$ cat config.mk
export PLATFORM = ihp-sg13g2
export DESIGN_NAME = mlp_eval_ctrl
export DESIGN_NICKNAME = d
export VERILOG_FILES = /design/src/rtl/mlp_eval_ctrl.sv
export SDC_FILE = /design/constraint.sdc
export NUM_CORES = 1
export LEC_CHECK = 0
export ABC_AREA = 0
export ABC_CLOCK_PERIOD_IN_PS = 1600
export BUFFER_PORTS_ARGS = -buffer_cell sg13g2_buf_2
export CAP_MARGIN = 30
export CORE_ASPECT_RATIO = 2
export CORE_MARGIN = 35
export CORE_UTILIZATION = 40
export CTS_BUF_LIST = sg13g2_buf_2
export DETAILED_ROUTE_END_ITERATION = 16
export PLACE_DENSITY = 0.71
export SLEW_MARGIN = 0
export SYNTH_ARGS = -nofsm -noshare
export SYNTH_HDL_FRONTEND = slang
export SYNTH_SLANG_ARGS = --single-unit
$ cat constraint.sdc
create_clock -name clk -period 1.6 [get_ports clk]
set_clock_uncertainty 0.15 [all_clocks]
set_input_delay 0.08 -clock clk [delete_from_list [all_inputs] [get_ports clk]]
set_output_delay 0.08 -clock clk [all_outputs]
set_load 0.02 [all_outputs]
$ cat src/rtl/mlp_eval_ctrl.sv
// Evaluation controller for the combinational Iris MLP: holds one sample on the
// classifier, samples its class REPS times after a settle delay, and majority-votes.
module mlp_eval_ctrl #(
  parameter int IN_W   = 16,
  parameter int OUT_W  = 2,
  parameter int SETTLE = 4,
  parameter int REPS   = 3
) (
  input  logic             clk,
  input  logic             rst,
  input  logic             in_valid,
  output logic             in_ready,
  input  logic [IN_W-1:0]  in_data,
  output logic [IN_W-1:0]  mlp_inp,
  input  logic [OUT_W-1:0] mlp_out,
  output logic             out_valid,
  input  logic             out_ready,
  output logic [OUT_W-1:0] out_class,
  output logic             out_mismatch,
  output logic             busy
);

  localparam int         NCODE       = 1 << OUT_W;
  localparam logic [7:0] SETTLE_LAST = 8'(SETTLE - 1);
  localparam logic [2:0] REP_LAST    = 3'(REPS - 1);

  typedef enum logic [1:0] {IDLE, EVAL, VOTE, HOLD} state_t;

  state_t            state_q, state_d;
  logic [IN_W-1:0]   inp_q, inp_d;
  logic [7:0]        settle_q, settle_d;
  logic [2:0]        rep_q, rep_d;
  logic [2:0]        cnt_q [NCODE];
  logic [2:0]        cnt_d [NCODE];
  logic [OUT_W-1:0]  first_q, first_d;
  logic              diff_q, diff_d;
  logic              out_valid_q, out_valid_d;
  logic [OUT_W-1:0]  out_class_q, out_class_d;
  logic              out_mismatch_q, out_mismatch_d;

  logic [OUT_W-1:0]  win_cls;
  logic [2:0]        win_cnt;

  // Strict greater-than keeps the lowest code on a tie.
  always_comb begin
    win_cls = '0;
    win_cnt = cnt_q[0];
    for (int c = 1; c < NCODE; c++) begin
      if (cnt_q[c] > win_cnt) begin
        win_cnt = cnt_q[c];
        win_cls = OUT_W'(c);
      end
    end
  end

  always_comb begin
    state_d        = state_q;
    inp_d          = inp_q;
    settle_d       = settle_q;
    rep_d          = rep_q;
    cnt_d          = cnt_q;
    first_d        = first_q;
    diff_d         = diff_q;
    out_valid_d    = out_valid_q;
    out_class_d    = out_class_q;
    out_mismatch_d = out_mismatch_q;
    case (state_q)
      IDLE: begin
        if (in_valid) begin
          inp_d    = in_data;
          settle_d = '0;
          rep_d    = '0;
          diff_d   = 1'b0;
          for (int c = 0; c < NCODE; c++) cnt_d[c] = '0;
          state_d  = EVAL;
        end
      end
      EVAL: begin
        if (settle_q == SETTLE_LAST) begin
          settle_d       = '0;
          rep_d          = rep_q + 3'd1;
          cnt_d[mlp_out] = cnt_q[mlp_out] + 3'd1;
          if (rep_q == 3'd0)
            first_d = mlp_out;
          else if (mlp_out != first_q)
            diff_d = 1'b1;
          if (rep_q == REP_LAST) state_d = VOTE;
        end else begin
          settle_d = settle_q + 8'd1;
        end
      end
      VOTE: begin
        out_class_d    = win_cls;
        out_mismatch_d = diff_q;
        out_valid_d    = 1'b1;
        state_d        = HOLD;
      end
      HOLD: begin
        if (out_ready) begin
          out_valid_d = 1'b0;
          state_d     = IDLE;
        end
      end
      default: state_d = IDLE;
    endcase
  end

  always_ff @(posedge clk or posedge rst) begin
    if (rst) begin
      state_q        <= IDLE;
      inp_q          <= '0;
      settle_q       <= '0;
      rep_q          <= '0;
      for (int c = 0; c < NCODE; c++) cnt_q[c] <= '0;
      first_q        <= '0;
      diff_q         <= 1'b0;
      out_valid_q    <= 1'b0;
      out_class_q    <= '0;
      out_mismatch_q <= 1'b0;
    end else begin
      state_q        <= state_d;
      inp_q          <= inp_d;
      settle_q       <= settle_d;
      rep_q          <= rep_d;
      cnt_q          <= cnt_d;
      first_q        <= first_d;
      diff_q         <= diff_d;
      out_valid_q    <= out_valid_d;
      out_class_q    <= out_class_d;
      out_mismatch_q <= out_mismatch_d;
    end
  end

  assign in_ready     = (state_q == IDLE) && !rst;
  assign busy         = (state_q != IDLE);
  assign mlp_inp      = inp_q;
  assign out_valid    = out_valid_q;
  assign out_class    = out_class_q;
  assign out_mismatch = out_mismatch_q;

endmodule

==> impl_results.rst, run 1 <==
.. list-table::
   :header-rows: 1

   * - Metric
     - Value
   * - Latest clock arrival within the worst-skew pair
     - 0.26 ns
   * - Post-layout minimum cycle time
     - 1.48 ns
   * - Number of DRC markers after the initial detailed-route iteration
     - 116
   * - Mapped Nets
     - 309
   * - Count of input and output buffers
     - 43
   * - Worst reg-to-reg path cell count
     - 5
   * - First element of the critical path
     - settle_q[3]$_DFFE_PP0P_
   * - Largest net degree at the start of global routing
     - 9
   * - Cell area after technology mapping
     - 4780 sq um
   * - Number of filler cells placed in the layout
     - 679
   * - Type of the most critical hold path
     - input port to flip-flop
   * - Critical path capture point type
     - flip-flop
   * - Total grt overflow
     - 0
   * - WL/cell
     - 27.4 um
   * - Diodes inserted
     - 0
   * - Setup repair after global routing missed its margin
     - no
   * - Number of nets in the layout
     - 398
   * - Setup crit start kind
     - flip-flop
   * - Max-slew violation count
     - 0
   * - Post-DP HPWL
     - 8020 um
   * - Hold-fix buffer count after cts
     - 20
   * - Antenna violations before repair
     - 0
   * - Startpoint of the worst register-to-register path
     - settle_q[3]$_DFFE_PP0P_
   * - Synthesized area per cell
     - 16.7 sq um
   * - Chip width
     - 147 um
   * - Die Ht
     - 225 um
   * - Num Clock Sinks
     - 48
   * - Synth Warn #
     - 1
   * - Leakage power summed over all cells
     - 0.407 uW
   * - Final setup violation count
     - 0
   * - Max-cap violation count
     - 0
   * - Area taken by flip-flops and latches
     - 2350 sq um
   * - Ratio of total power to cell area
     - 371 nW/um^2
   * - Level count of the clock H-tree
     - 3
   * - Upper clock frequency limit
     - 675 MHz
   * - Number of gates given a new drive strength after cts
     - 0
   * - Routed WL
     - 10,300 um
   * - Floorplan core area
     - 11,700 sq um
   * - Number of placement rows
     - 40
   * - Vias
     - 2,371
   * - Non-filler cells in the finished layout
     - 374
   * - Cell chosen for the clock root
     - sg13g2_buf_2
   * - Cells taking the most area after synthesis
     - sg13g2_dfrbpq_1 49%, sg13g2_mux2_1 8.7%, sg13g2_o21ai_1 6.1%, sg13g2_nand2_1 4.7%, sg13g2_nor2_1 3.2%
   * - Count of endpoints failing hold in the final timing report
     - 0
   * - Peak ir drop on the vdd network
     - 2.88 mV
   * - Vias per Instance
     - 6.34
   * - Post-detailed-route DRC marker count
     - 0
   * - Global Route Usage Sum
     - 4.33%
   * - Final total negative setup slack
     - 0 ns
   * - Gate count after technology mapping
     - 287
   * - Share of post-route cells with drive strength above 1
     - 16.3%
   * - Multi-input combinational cell area
     - 2170 sq um
   * - Worst Hold Launch
     - in_valid
   * - Worst Tran Pin Value
     - 0.346 ns
   * - Post-layout worst setup margin
     - 0.118 ns
   * - Data arrival time of the worst path
     - 1.46 ns
   * - Post-Place Worst Slack
     - 0.147 ns
   * - Final worst-path cycle share
     - 92.6%
   * - CTS tree
     - built
   * - Number of tapcells
     - 0
   * - Register area share after synthesis
     - 49.2%
   * - Type of the worst setup path
     - flip-flop to flip-flop
   * - Max-fanout violation count
     - 0
   * - Number of different library cells in the post-synthesis netlist
     - 30
   * - Delay contributed by the slowest stage of the critical path
     - 0.24 ns
   * - Post-CTS setup-driven buffer insertion count
     - 0
   * - Cell type with the highest aggregate area in the netlist
     - sg13g2_dfrbpq_1
   * - IO Count
     - 44
   * - Slowest stage cell on the critical path
     - sg13g2_or4_1
   * - Min-Delay Path Depth
     - 5
   * - Worst Path Required
     - 1.58 ns
   * - First-pass DRT Iterations
     - 4
   * - Last weighted congestion value of the routability-driven placer
     - 0.508
   * - Clock input transition at the sequential cells of the worst setup and hold paths
     - 0.07 ns
   * - Buffers from clock root to sink, at most
     - 2
   * - Initial core utilization
     - 40.9%
   * - Clock buffers created by TritonCTS
     - 9
   * - Global-route wire length before repair
     - 15,900 um
   * - Worst slew margin
     - 86.2%
   * - Area growth from synthesis to layout
     - 18.9%
   * - Antenna violation net count after detailed routing
     - 0
   * - Maximum fanout count along the critical path
     - 7
   * - Total Die Area
     - 33,100 sq um
   * - Via count of the first global-routing pass
     - 2,354
   * - Placed cell count
     - 345
   * - Commonest register cell after synthesis
     - sg13g2_dfrbpq_1
   * - Area share of the largest cell type after synthesis
     - 49.2%
   * - Cells traversed along the worst timing path
     - or4_1, nor4_2, and2_1, nand2_1, o21ai_1
   * - Total of flip-flops plus latches after synthesis
     - 48
   * - Result of the run
     - finished clean
## sequential cells by signal (all words and copies together) (netlist names)
name	cells
out_valid	1
cnt_q	12
settle_q	8
state_q	2
first_q	2
out_class	2
mlp_inp	16
out_mismatch	1
rep_q	3
diff_q	1
## layout by cell type, fill, tap and decap left out, types with 5 or more instances in the layout
cell                  count
sg13g2_dfrbpq_1          48
sg13g2_dlygate4sd3_1     20
sg13g2_or2_1              5
sg13g2_a22oi_1           13
sg13g2_nand2b_1           9
sg13g2_nor2b_1            7
sg13g2_nor3_1            13
sg13g2_buf_2             55
sg13g2_a21oi_1           12
sg13g2_a21o_1             6
sg13g2_mux2_1            23
sg13g2_inv_1             23
sg13g2_buf_1             23
sg13g2_nand3_1            5
sg13g2_nand2_1           31
sg13g2_o21ai_1           32
sg13g2_nor2_1            21
## worst paths after layout
kind                                             to  slack [ns]
max                            cnt_q[4]$_DFFE_PP0P_        0.12
min                         settle_q[7]$_DFFE_PP0P_        0.03
max reg2reg                    cnt_q[4]$_DFFE_PP0P_        0.12
min reg2reg                out_class[1]$_DFFE_PP0P_        0.17
max in group asynchronous    mlp_inp[8]$_DFFE_PP0P_        0.85
min in group asynchronous   settle_q[7]$_DFFE_PP0P_        0.06
## final cells by class
type	instances	area share [%]
clock buffers	9	1.44
inverters	23	2.20
flip-flops and latches	48	41.3
multi-input cells	203	38.2
repair buffers	91	16.8
## stage by stage
step                utilization (%)  instance area [sq um]  hold WS, ns  power [uW]
floorplan                         -                   4780       0.0592        1700
global placement               45.2                   5280        0.119        1760
detailed placement             45.2                   5280        0.120        1760
CTS                            48.7                   5690       0.0180        2120
global route                   48.7                   5690       0.0106        2170
finish                         48.7                   5690       0.0330        2110
## critical path, delay by kind of cell (launching register included)
| family | cells | cell delay [ns] |
|---|---|---|
| simple gates | 4 | 0.85 |
| flops | 1 | 0.22 |
| compound gates | 1 | 0.13 |
## power by group
group          switching (uW)  internal [uW]
Clock                     241            111
Sequential               10.2           1610
Combinational            61.5           79.3
## kinds of logic after synthesis
kind of cell	share of synthesized area (%)
buffers and inverters	5.43
DFF	49.2
muxes	11.1
xor gates and xnor gates	1.52
and+or+nand+nor	18.7
AOI/OAI and AO/OA	14.1
## Yosys cell counts (5+ instances only)
| cell | n |
|---|---|
| sg13g2_nand2b_1 | 9 |
| sg13g2_a21oi_1 | 12 |
| sg13g2_buf_1 | 7 |
| sg13g2_a22oi_1 | 13 |
| sg13g2_nor3_1 | 13 |
| sg13g2_nor2b_1 | 7 |
| sg13g2_nor2_1 | 21 |
| sg13g2_nand3_1 | 5 |
| sg13g2_or2_1 | 5 |
| sg13g2_inv_1 | 23 |
| sg13g2_o21ai_1 | 32 |
| sg13g2_nand2_1 | 31 |
| sg13g2_dfrbpq_1 | 48 |
| sg13g2_a21o_1 | 6 |
| sg13g2_mux2_1 | 23 |
## metal layers
layer	up-vias	routed length [um]	track usage, %
Metal2	1052	6040	12.4
Metal3	103	3490	5.37
Metal4	2	694	0.359
Metal1	1214	-	-
Metal5	-	24	0
(Power assumes the default switching activity.)
==> inputs of run 2 (changes only) <==
Settings changed: CTS_CLUSTER_SIZE set to 7, RECOVER_POWER set to 25.
==> impl_results.rst, run 2 (synthesis gave the netlist of run 1 again) <==
.. list-table::
   :header-rows: 1

   * - Metric
     - Value
   * - Result of the run
     - finished clean
   * - Flip-flop count of the largest register, all copies and words added
     - 16 (unchanged)
   * - Initial core utilization
     - 40.9% (unchanged)
   * - Via count of the first global-routing pass
     - 2,354 (unchanged)
   * - Global-route wire length before repair
     - 15,900 um (unchanged)
   * - Switching power share of the total
     - 14.6% (-0.16 points)
   * - Post-layout minimum cycle time
     - 1.49 ns (+0.00690 ns)
   * - Die Ht
     - 225 um (unchanged)
   * - Upper clock frequency limit
     - 672 MHz (-0.46%)
   * - Clock network power share
     - 16.6% (about the same)
   * - Total Die Area
     - 33,100 sq um (unchanged)
   * - Commonest cells after routing, fill and taps aside
     - 54 x sg13g2_buf_2, 48 x sg13g2_dfrbpq_1, 32 x sg13g2_o21ai_1
   * - Number of placement rows
     - 40 (unchanged)
   * - Max-slew violation count
     - 0 (unchanged)
   * - Post-detailed-route DRC marker count
     - 0 (unchanged)
   * - Worst Path Required
     - 1.57 ns (about the same)
   * - Worst Tran Pin Value
     - 0.340 ns (-0.00652 ns)
   * - Slowest stage cell on the critical path
     - sg13g2_or4_1
   * - WL/cell
     - 27.3 um (-0.31%)
   * - Final worst-path cycle share
     - 93.0% (+0.43 points)
   * - Level count of the clock H-tree
     - 3 (unchanged)
   * - Number of gates on the worst path with buffers counted
     - 5 (unchanged)
   * - Buffers from clock root to sink, at most
     - 2 (unchanged)
   * - Tot Pwr
     - 2100 uW (-0.30%)
   * - IO Count
     - 44 (unchanged)
   * - Type of the most critical hold path
     - input port to async pin
   * - Clock buffers created by TritonCTS
     - 9 (unchanged)
   * - Final total negative setup slack
     - 0 ns (unchanged)
   * - Number of tapcells
     - 0 (unchanged)
   * - Top delay family on crit path
     - simple AND/OR/NAND/NOR gates
   * - Post-route cell area
     - 5670 sq um (-0.32%)
   * - Area growth from synthesis to layout
     - 18.6%
   * - Clock input transition at the sequential cells of the worst setup and hold paths
     - 0.07 ns (about the same)
   * - Antenna violation net count after detailed routing
     - 0 (unchanged)
   * - Slack of the worst reg-to-reg path
     - 0.11 ns (about the same)
   * - Chip width
     - 147 um (unchanged)
   * - Delay contributed by the slowest stage of the critical path
     - 0.24 ns (about the same)
   * - Setup crit start kind
     - flip-flop
   * - Max-fanout violation count
     - 0 (unchanged)
   * - Max-cap violation count
     - 0 (unchanged)
   * - Int Power
     - 1800 uW (-0.12%)
   * - Routed WL
     - 10,200 um (-0.31%)
   * - Data arrival time of the worst path
     - 1.46 ns (about the same)
   * - Count of endpoints failing hold in the final timing report
     - 0 (unchanged)
   * - First-pass DRT Iterations
     - 4 (unchanged)
   * - Vias per Instance
     - 6.30 (-0.55%)
   * - Largest net degree at the start of global routing
     - 9 (unchanged)
   * - First element of the critical path
     - settle_q[3]$_DFFE_PP0P_
   * - Gate power share
     - 6.6% (about the same)
   * - Number of filler cells placed in the layout
     - 682 (+0.44%)
   * - Sequential group share of total power
     - 76.9% (+0.3 points)
   * - Floorplan core area
     - 11,700 sq um (unchanged)
   * - Type of the worst setup path
     - flip-flop to flip-flop
   * - Latest clock arrival within the worst-skew pair
     - 0.25 ns (about the same)
   * - Num Clock Sinks
     - 48 (unchanged)
   * - Diodes inserted
     - 0 (unchanged)
   * - Startpoint of the worst register-to-register path
     - settle_q[3]$_DFFE_PP0P_
   * - End point of the critical path
     - cnt_q[4]$_DFFE_PP0P_
   * - Ratio of total power to cell area
     - 371 nW/um^2 (about the same)
   * - Number of DRC markers after the initial detailed-route iteration
     - 141 (+22%)
   * - Commonest non-fill, non-tap cell in the layout
     - sg13g2_buf_2
   * - Post-CTS setup-driven buffer insertion count
     - 0 (unchanged)
   * - Maximum fanout count along the critical path
     - 7 (unchanged)
   * - Count of input and output buffers
     - 43 (unchanged)
   * - Final setup violation count
     - 0 (unchanged)
   * - Worst reg-to-reg path cell count
     - 5 (unchanged)
   * - Vias
     - 2,358 (-0.55%)
   * - Instance area at placement
     - 5280 sq um (unchanged)
   * - Cell chosen for the clock root
     - sg13g2_buf_2
   * - Total grt overflow
     - 0 (unchanged)
   * - Worst slew margin
     - 86.4% (+0.26 points)
   * - Setup repair after global routing missed its margin
     - no
   * - WP buf/inv
     - 0 (unchanged)
   * - Number of nets in the layout
     - 398 (unchanged)
   * - Switching power
     - 308 uW (-1.4%)
   * - Last weighted congestion value of the routability-driven placer
     - 0.508 (unchanged)
   * - Cells traversed along the worst timing path
     - or4_1, nor4_2, and2_1, nand2_1, o21ai_1
   * - Critical path capture point type
     - flip-flop
   * - Leakage power summed over all cells
     - 0.407 uW (about the same)
   * - CTS tree
     - built
   * - Peak ir drop on the vdd network
     - 2.89 mV (+0.22%)
   * - Global Route Usage Sum
     - 4.33% (unchanged)
   * - Share of post-route cells with drive strength above 1
     - 15.8% (-0.53 points)
   * - Antenna violations before repair
     - 0 (unchanged)
   * - Critical R2R Capture
     - cnt_q[4]$_DFFE_PP0P_
   * - Post-DP HPWL
     - 8020 um (unchanged)
[run 2: routing by layer]
| metal | global-route usage [%] | wire length, um | part of all wire, % |
|---|---|---|---|
| Metal5 | 0 | 0 | 0 |
| Metal4 | 0.359 | 647 | 6.3 |
| Metal3 | 5.37 | 3510 | 34 |
| Metal2 | 12.4 | 6060 | 59 |
[run 2: timing repair]
| item | CTS | global route |
|---|---|---|
| gates resized for setup | 0 | 0 |
| endpoints found under the hold margin | 24 | 0 |
| hold buffers | 20 | 0 |
[run 2: final cells by class]
cell class | instances | area (sq um) | area share, %
repair buffers | 91 | 940 | 16.6
multi-input cells | 203 | 2170 | 38.3
clock buffers | 9 | 81.6 | 1.44
inverters | 23 | 125 | 2.21
flip-flops and latches | 48 | 2350 | 41.5
[run 2: power by group through the flow]
| stage | sequential, uW | clock, uW | combinational (uW) |
|---|---|---|---|
| final | 1620 | 349 | 138 |
| after global routing | 1620 | 403 | 150 |
| after CTS | 1620 | 365 | 141 |
| after detailed placement | 1650 | 0 | 112 |
| after global placement | 1650 | 0 | 110 |
| after floorplan | 1660 | 0 | 46.0 |
[run 2: worst min path at each step]
stage / startpoint / endpoint / slack, ns / cells after the start
after floorplan: in_data[10] / mlp_inp[10]$_DFFE_PP0P_ / 0.06 / 1
after global placement: in_data[2] / mlp_inp[2]$_DFFE_PP0P_ / 0.12 / 2
after detailed placement: in_data[2] / mlp_inp[2]$_DFFE_PP0P_ / 0.12 / 2
after CTS: in_valid / settle_q[7]$_DFFE_PP0P_ / 0.02 / 5
after global routing: in_valid / settle_q[7]$_DFFE_PP0P_ / 0.01 / 5
final: rst / settle_q[7]$_DFFE_PP0P_ / 0.05 / 2
[run 2: stage by stage]
step / hold WS [ns] / util [%] / setup slack (ns) / std cells
global placement: 0.119 / 45.2 / 0.175 / 345
detailed placement: 0.120 / 45.2 / 0.147 / 345
floorplan: 0.0592 / - / 0.302 / 287
finish: 0.0457 / 48.5 / 0.111 / 374
CTS: 0.0180 / 48.7 / 0.111 / 374
global route: 0.0106 / 48.5 / 0.0267 / 374
==> inputs of run 3 (changes only) <==
Settings changed: REMOVE_ABC_BUFFERS set to 1.
==> impl_results.rst, run 3 (synthesis gave the netlist of run 1 again) <==
.. list-table::
   :header-rows: 1

   * - Metric
     - Value
   * - Result of the run
     - finished clean
   * - Ratio of total power to cell area
     - 373 nW/um^2 (+0.57%)
   * - Die Ht
     - 225 um (unchanged)
   * - Number of DRC markers after the initial detailed-route iteration
     - 179 (+27%)
   * - Count of input and output buffers
     - 43 (unchanged)
   * - Max-cap violation count
     - 0 (unchanged)
   * - Final setup violation count
     - 0 (unchanged)
   * - Floorplan core area
     - 11,700 sq um (unchanged)
   * - Finished Core Util
     - 48.1% (-0.40 points)
   * - Vias per Instance
     - 6.41 (+1.7%)
   * - IO Count
     - 44 (unchanged)
   * - Flip-flop count of the largest register, all copies and words added
     - 16 (unchanged)
   * - Number of filler cells placed in the layout
     - 715 (+4.8%)
   * - CTS tree
     - built
   * - Area taken by flip-flops and latches
     - 2350 sq um (unchanged)
   * - Leakage power summed over all cells
     - 0.403 uW (-0.86%)
   * - WL/cell
     - 27.8 um (+1.6%)
   * - Largest net degree at the start of global routing
     - 9 (unchanged)
   * - Data arrival time of the worst path
     - 1.46 ns (about the same)
   * - Routed WL
     - 10,400 um (+1.9%)
   * - Worst Path Required
     - 1.57 ns (about the same)
   * - Via count of the first global-routing pass
     - 2,256 (-4.2%)
   * - Total Die Area
     - 33,100 sq um (unchanged)
   * - Chip width
     - 147 um (unchanged)
   * - Type of the worst setup path
     - flip-flop to flip-flop
   * - Diodes inserted
     - 0 (unchanged)
   * - First-pass DRT Iterations
     - 5 (+1)
   * - Min-Delay Path Depth
     - 4
   * - Post-layout worst setup margin
     - 0.109 ns (-0.00217 ns)
   * - Post-layout minimum cycle time
     - 1.49 ns (+0.00217 ns)
   * - Clock buffers created by TritonCTS
     - 9 (unchanged)
   * - Startpoint of the worst register-to-register path
     - settle_q[3]$_DFFE_PP0P_
   * - Post-Place Worst Slack
     - 0.117 ns (-0.0296 ns)
   * - Number of nets in the layout
     - 399 (+0.25%)
   * - Antenna violation net count after detailed routing
     - 0 (unchanged)
   * - Final worst-path cycle share
     - 93.2% (+0.14 points)
   * - Worst Hold Launch
     - in_valid
   * - Max-slew violation count
     - 0 (unchanged)
   * - Worst slew margin
     - 87.0% (+0.53 points)
   * - Post-detailed-route DRC marker count
     - 0 (unchanged)
   * - Buffers from clock root to sink, at most
     - 2 (unchanged)
   * - Latest clock arrival within the worst-skew pair
     - 0.26 ns (about the same)
   * - Area growth from synthesis to layout
     - 17.6%
   * - Worst Tran Pin Value
     - 0.327 ns (-0.0132 ns)
   * - Antenna violations before repair
     - 0 (unchanged)
   * - Upper clock frequency limit
     - 671 MHz (-0.15%)
   * - Level count of the clock H-tree
     - 3 (unchanged)
   * - Critical path capture point type
     - flip-flop
   * - Worst reg-to-reg path cell count
     - 5 (unchanged)
   * - First element of the critical path
     - settle_q[3]$_DFFE_PP0P_
   * - Number of placement rows
     - 40 (unchanged)
   * - Commonest cells after routing, fill and taps aside
     - 48 x sg13g2_dfrbpq_1, 48 x sg13g2_buf_1, 33 x sg13g2_buf_2
   * - Clock input transition at the sequential cells of the worst setup and hold paths
     - 0.07 ns (about the same)
   * - Last weighted congestion value of the routability-driven placer
     - 0.492 (-3.0%)
   * - Number of tapcells
     - 0 (unchanged)
   * - Count of endpoints failing hold in the final timing report
     - 0 (unchanged)
   * - Post-DP HPWL
     - 8360 um (+4.2%)
   * - Num Clock Sinks
     - 48 (unchanged)
   * - Max-fanout violation count
     - 0 (unchanged)
   * - Worst hold slack across all endpoints
     - 0.0656 ns (+0.0199 ns)
   * - Multi-input combinational cell area
     - 2170 sq um (unchanged)
   * - Setup crit start kind
     - flip-flop
   * - Setup repair after global routing missed its margin
     - no
   * - Cell chosen for the clock root
     - sg13g2_buf_2
   * - Total grt overflow
     - 0 (unchanged)
   * - Initial core utilization
     - 40.9% (unchanged)
   * - Tot Pwr
     - 2100 uW (-0.27%)
   * - Type of the most critical hold path
     - input port to flip-flop
   * - Maximum fanout count along the critical path
     - 7 (unchanged)
   * - Vias
     - 2,405 (+2.0%)
   * - Share of post-route cells with drive strength above 1
     - 9.87% (-5.9 points)
   * - Global-route wire length before repair
     - 15,800 um (-0.96%)
   * - Peak ir drop on the vdd network
     - 3.26 mV (+13%)
   * - Global Route Usage Sum
     - 4.30% (-0.027 points)
## run 3: power by group
part	internal (uW)	switching [uW]
Sequential	1610	10.2
Combinational	72.7	61.4
Clock	111	235
Total	1790	306
## run 3: metal layers
layer	routed length [um]	part of all wire, %	up-vias	global-route usage [%]
Metal2	6170	59	1084	12.8
Metal5	0	0	-	0
Metal1	-	-	1212	-
Metal4	803	7.7	0	0.173
Metal3	3440	33	109	5.04
## run 3: through the flow
stage	cell area [sq um]	cells	setup TNS (ns)
3_3_place_gp	5240	344	0
3_5_place_dp	5240	344	0
6_report	5620	375	0
5_1_grt	5620	375	0
4_1_cts	5640	373	0
2_1_floorplan	4650	274	-1.08
## run 3: area by class of cell
class | instances | area share, %
clock buffer | 9 | 1.45
inverter | 23 | 2.23
multi-input combinational | 203 | 38.6
sequential | 48 | 41.8
timing repair buffer | 92 | 15.9
## run 3: worst paths after layout
kind,end,slack (ns)
hold / removal,settle_q[0]$_DFFE_PP0P_,0.07
hold reg to reg,diff_q$_DFFE_PP0P_,0.15
setup reg to reg,cnt_q[1]$_DFFE_PP0P_,0.11
min in group asynchronous,mlp_inp[12]$_DFFE_PP0P_,0.38
setup / recovery,cnt_q[1]$_DFFE_PP0P_,0.11
max in group asynchronous,cnt_q[9]$_DFFE_PP0P_,0.48
## run 3: what timing repair did
action / 4_1_cts / 5_1_grt
hold buffers: 20 / 0
setup endpoints to repair: 0 / 7
setup buffers: 0 / 2
gates resized for setup: 0 / 0
hold endpoints to repair: 23 / 0
## run 3: critical path: stages (launching register included)
cell and delay, ns:
sg13g2_dfrbpq_1 0.22, sg13g2_or4_1 0.25, sg13g2_nor4_2 0.19, sg13g2_and2_1 0.23
sg13g2_nand2_1 0.19, sg13g2_o21ai_1 0.12
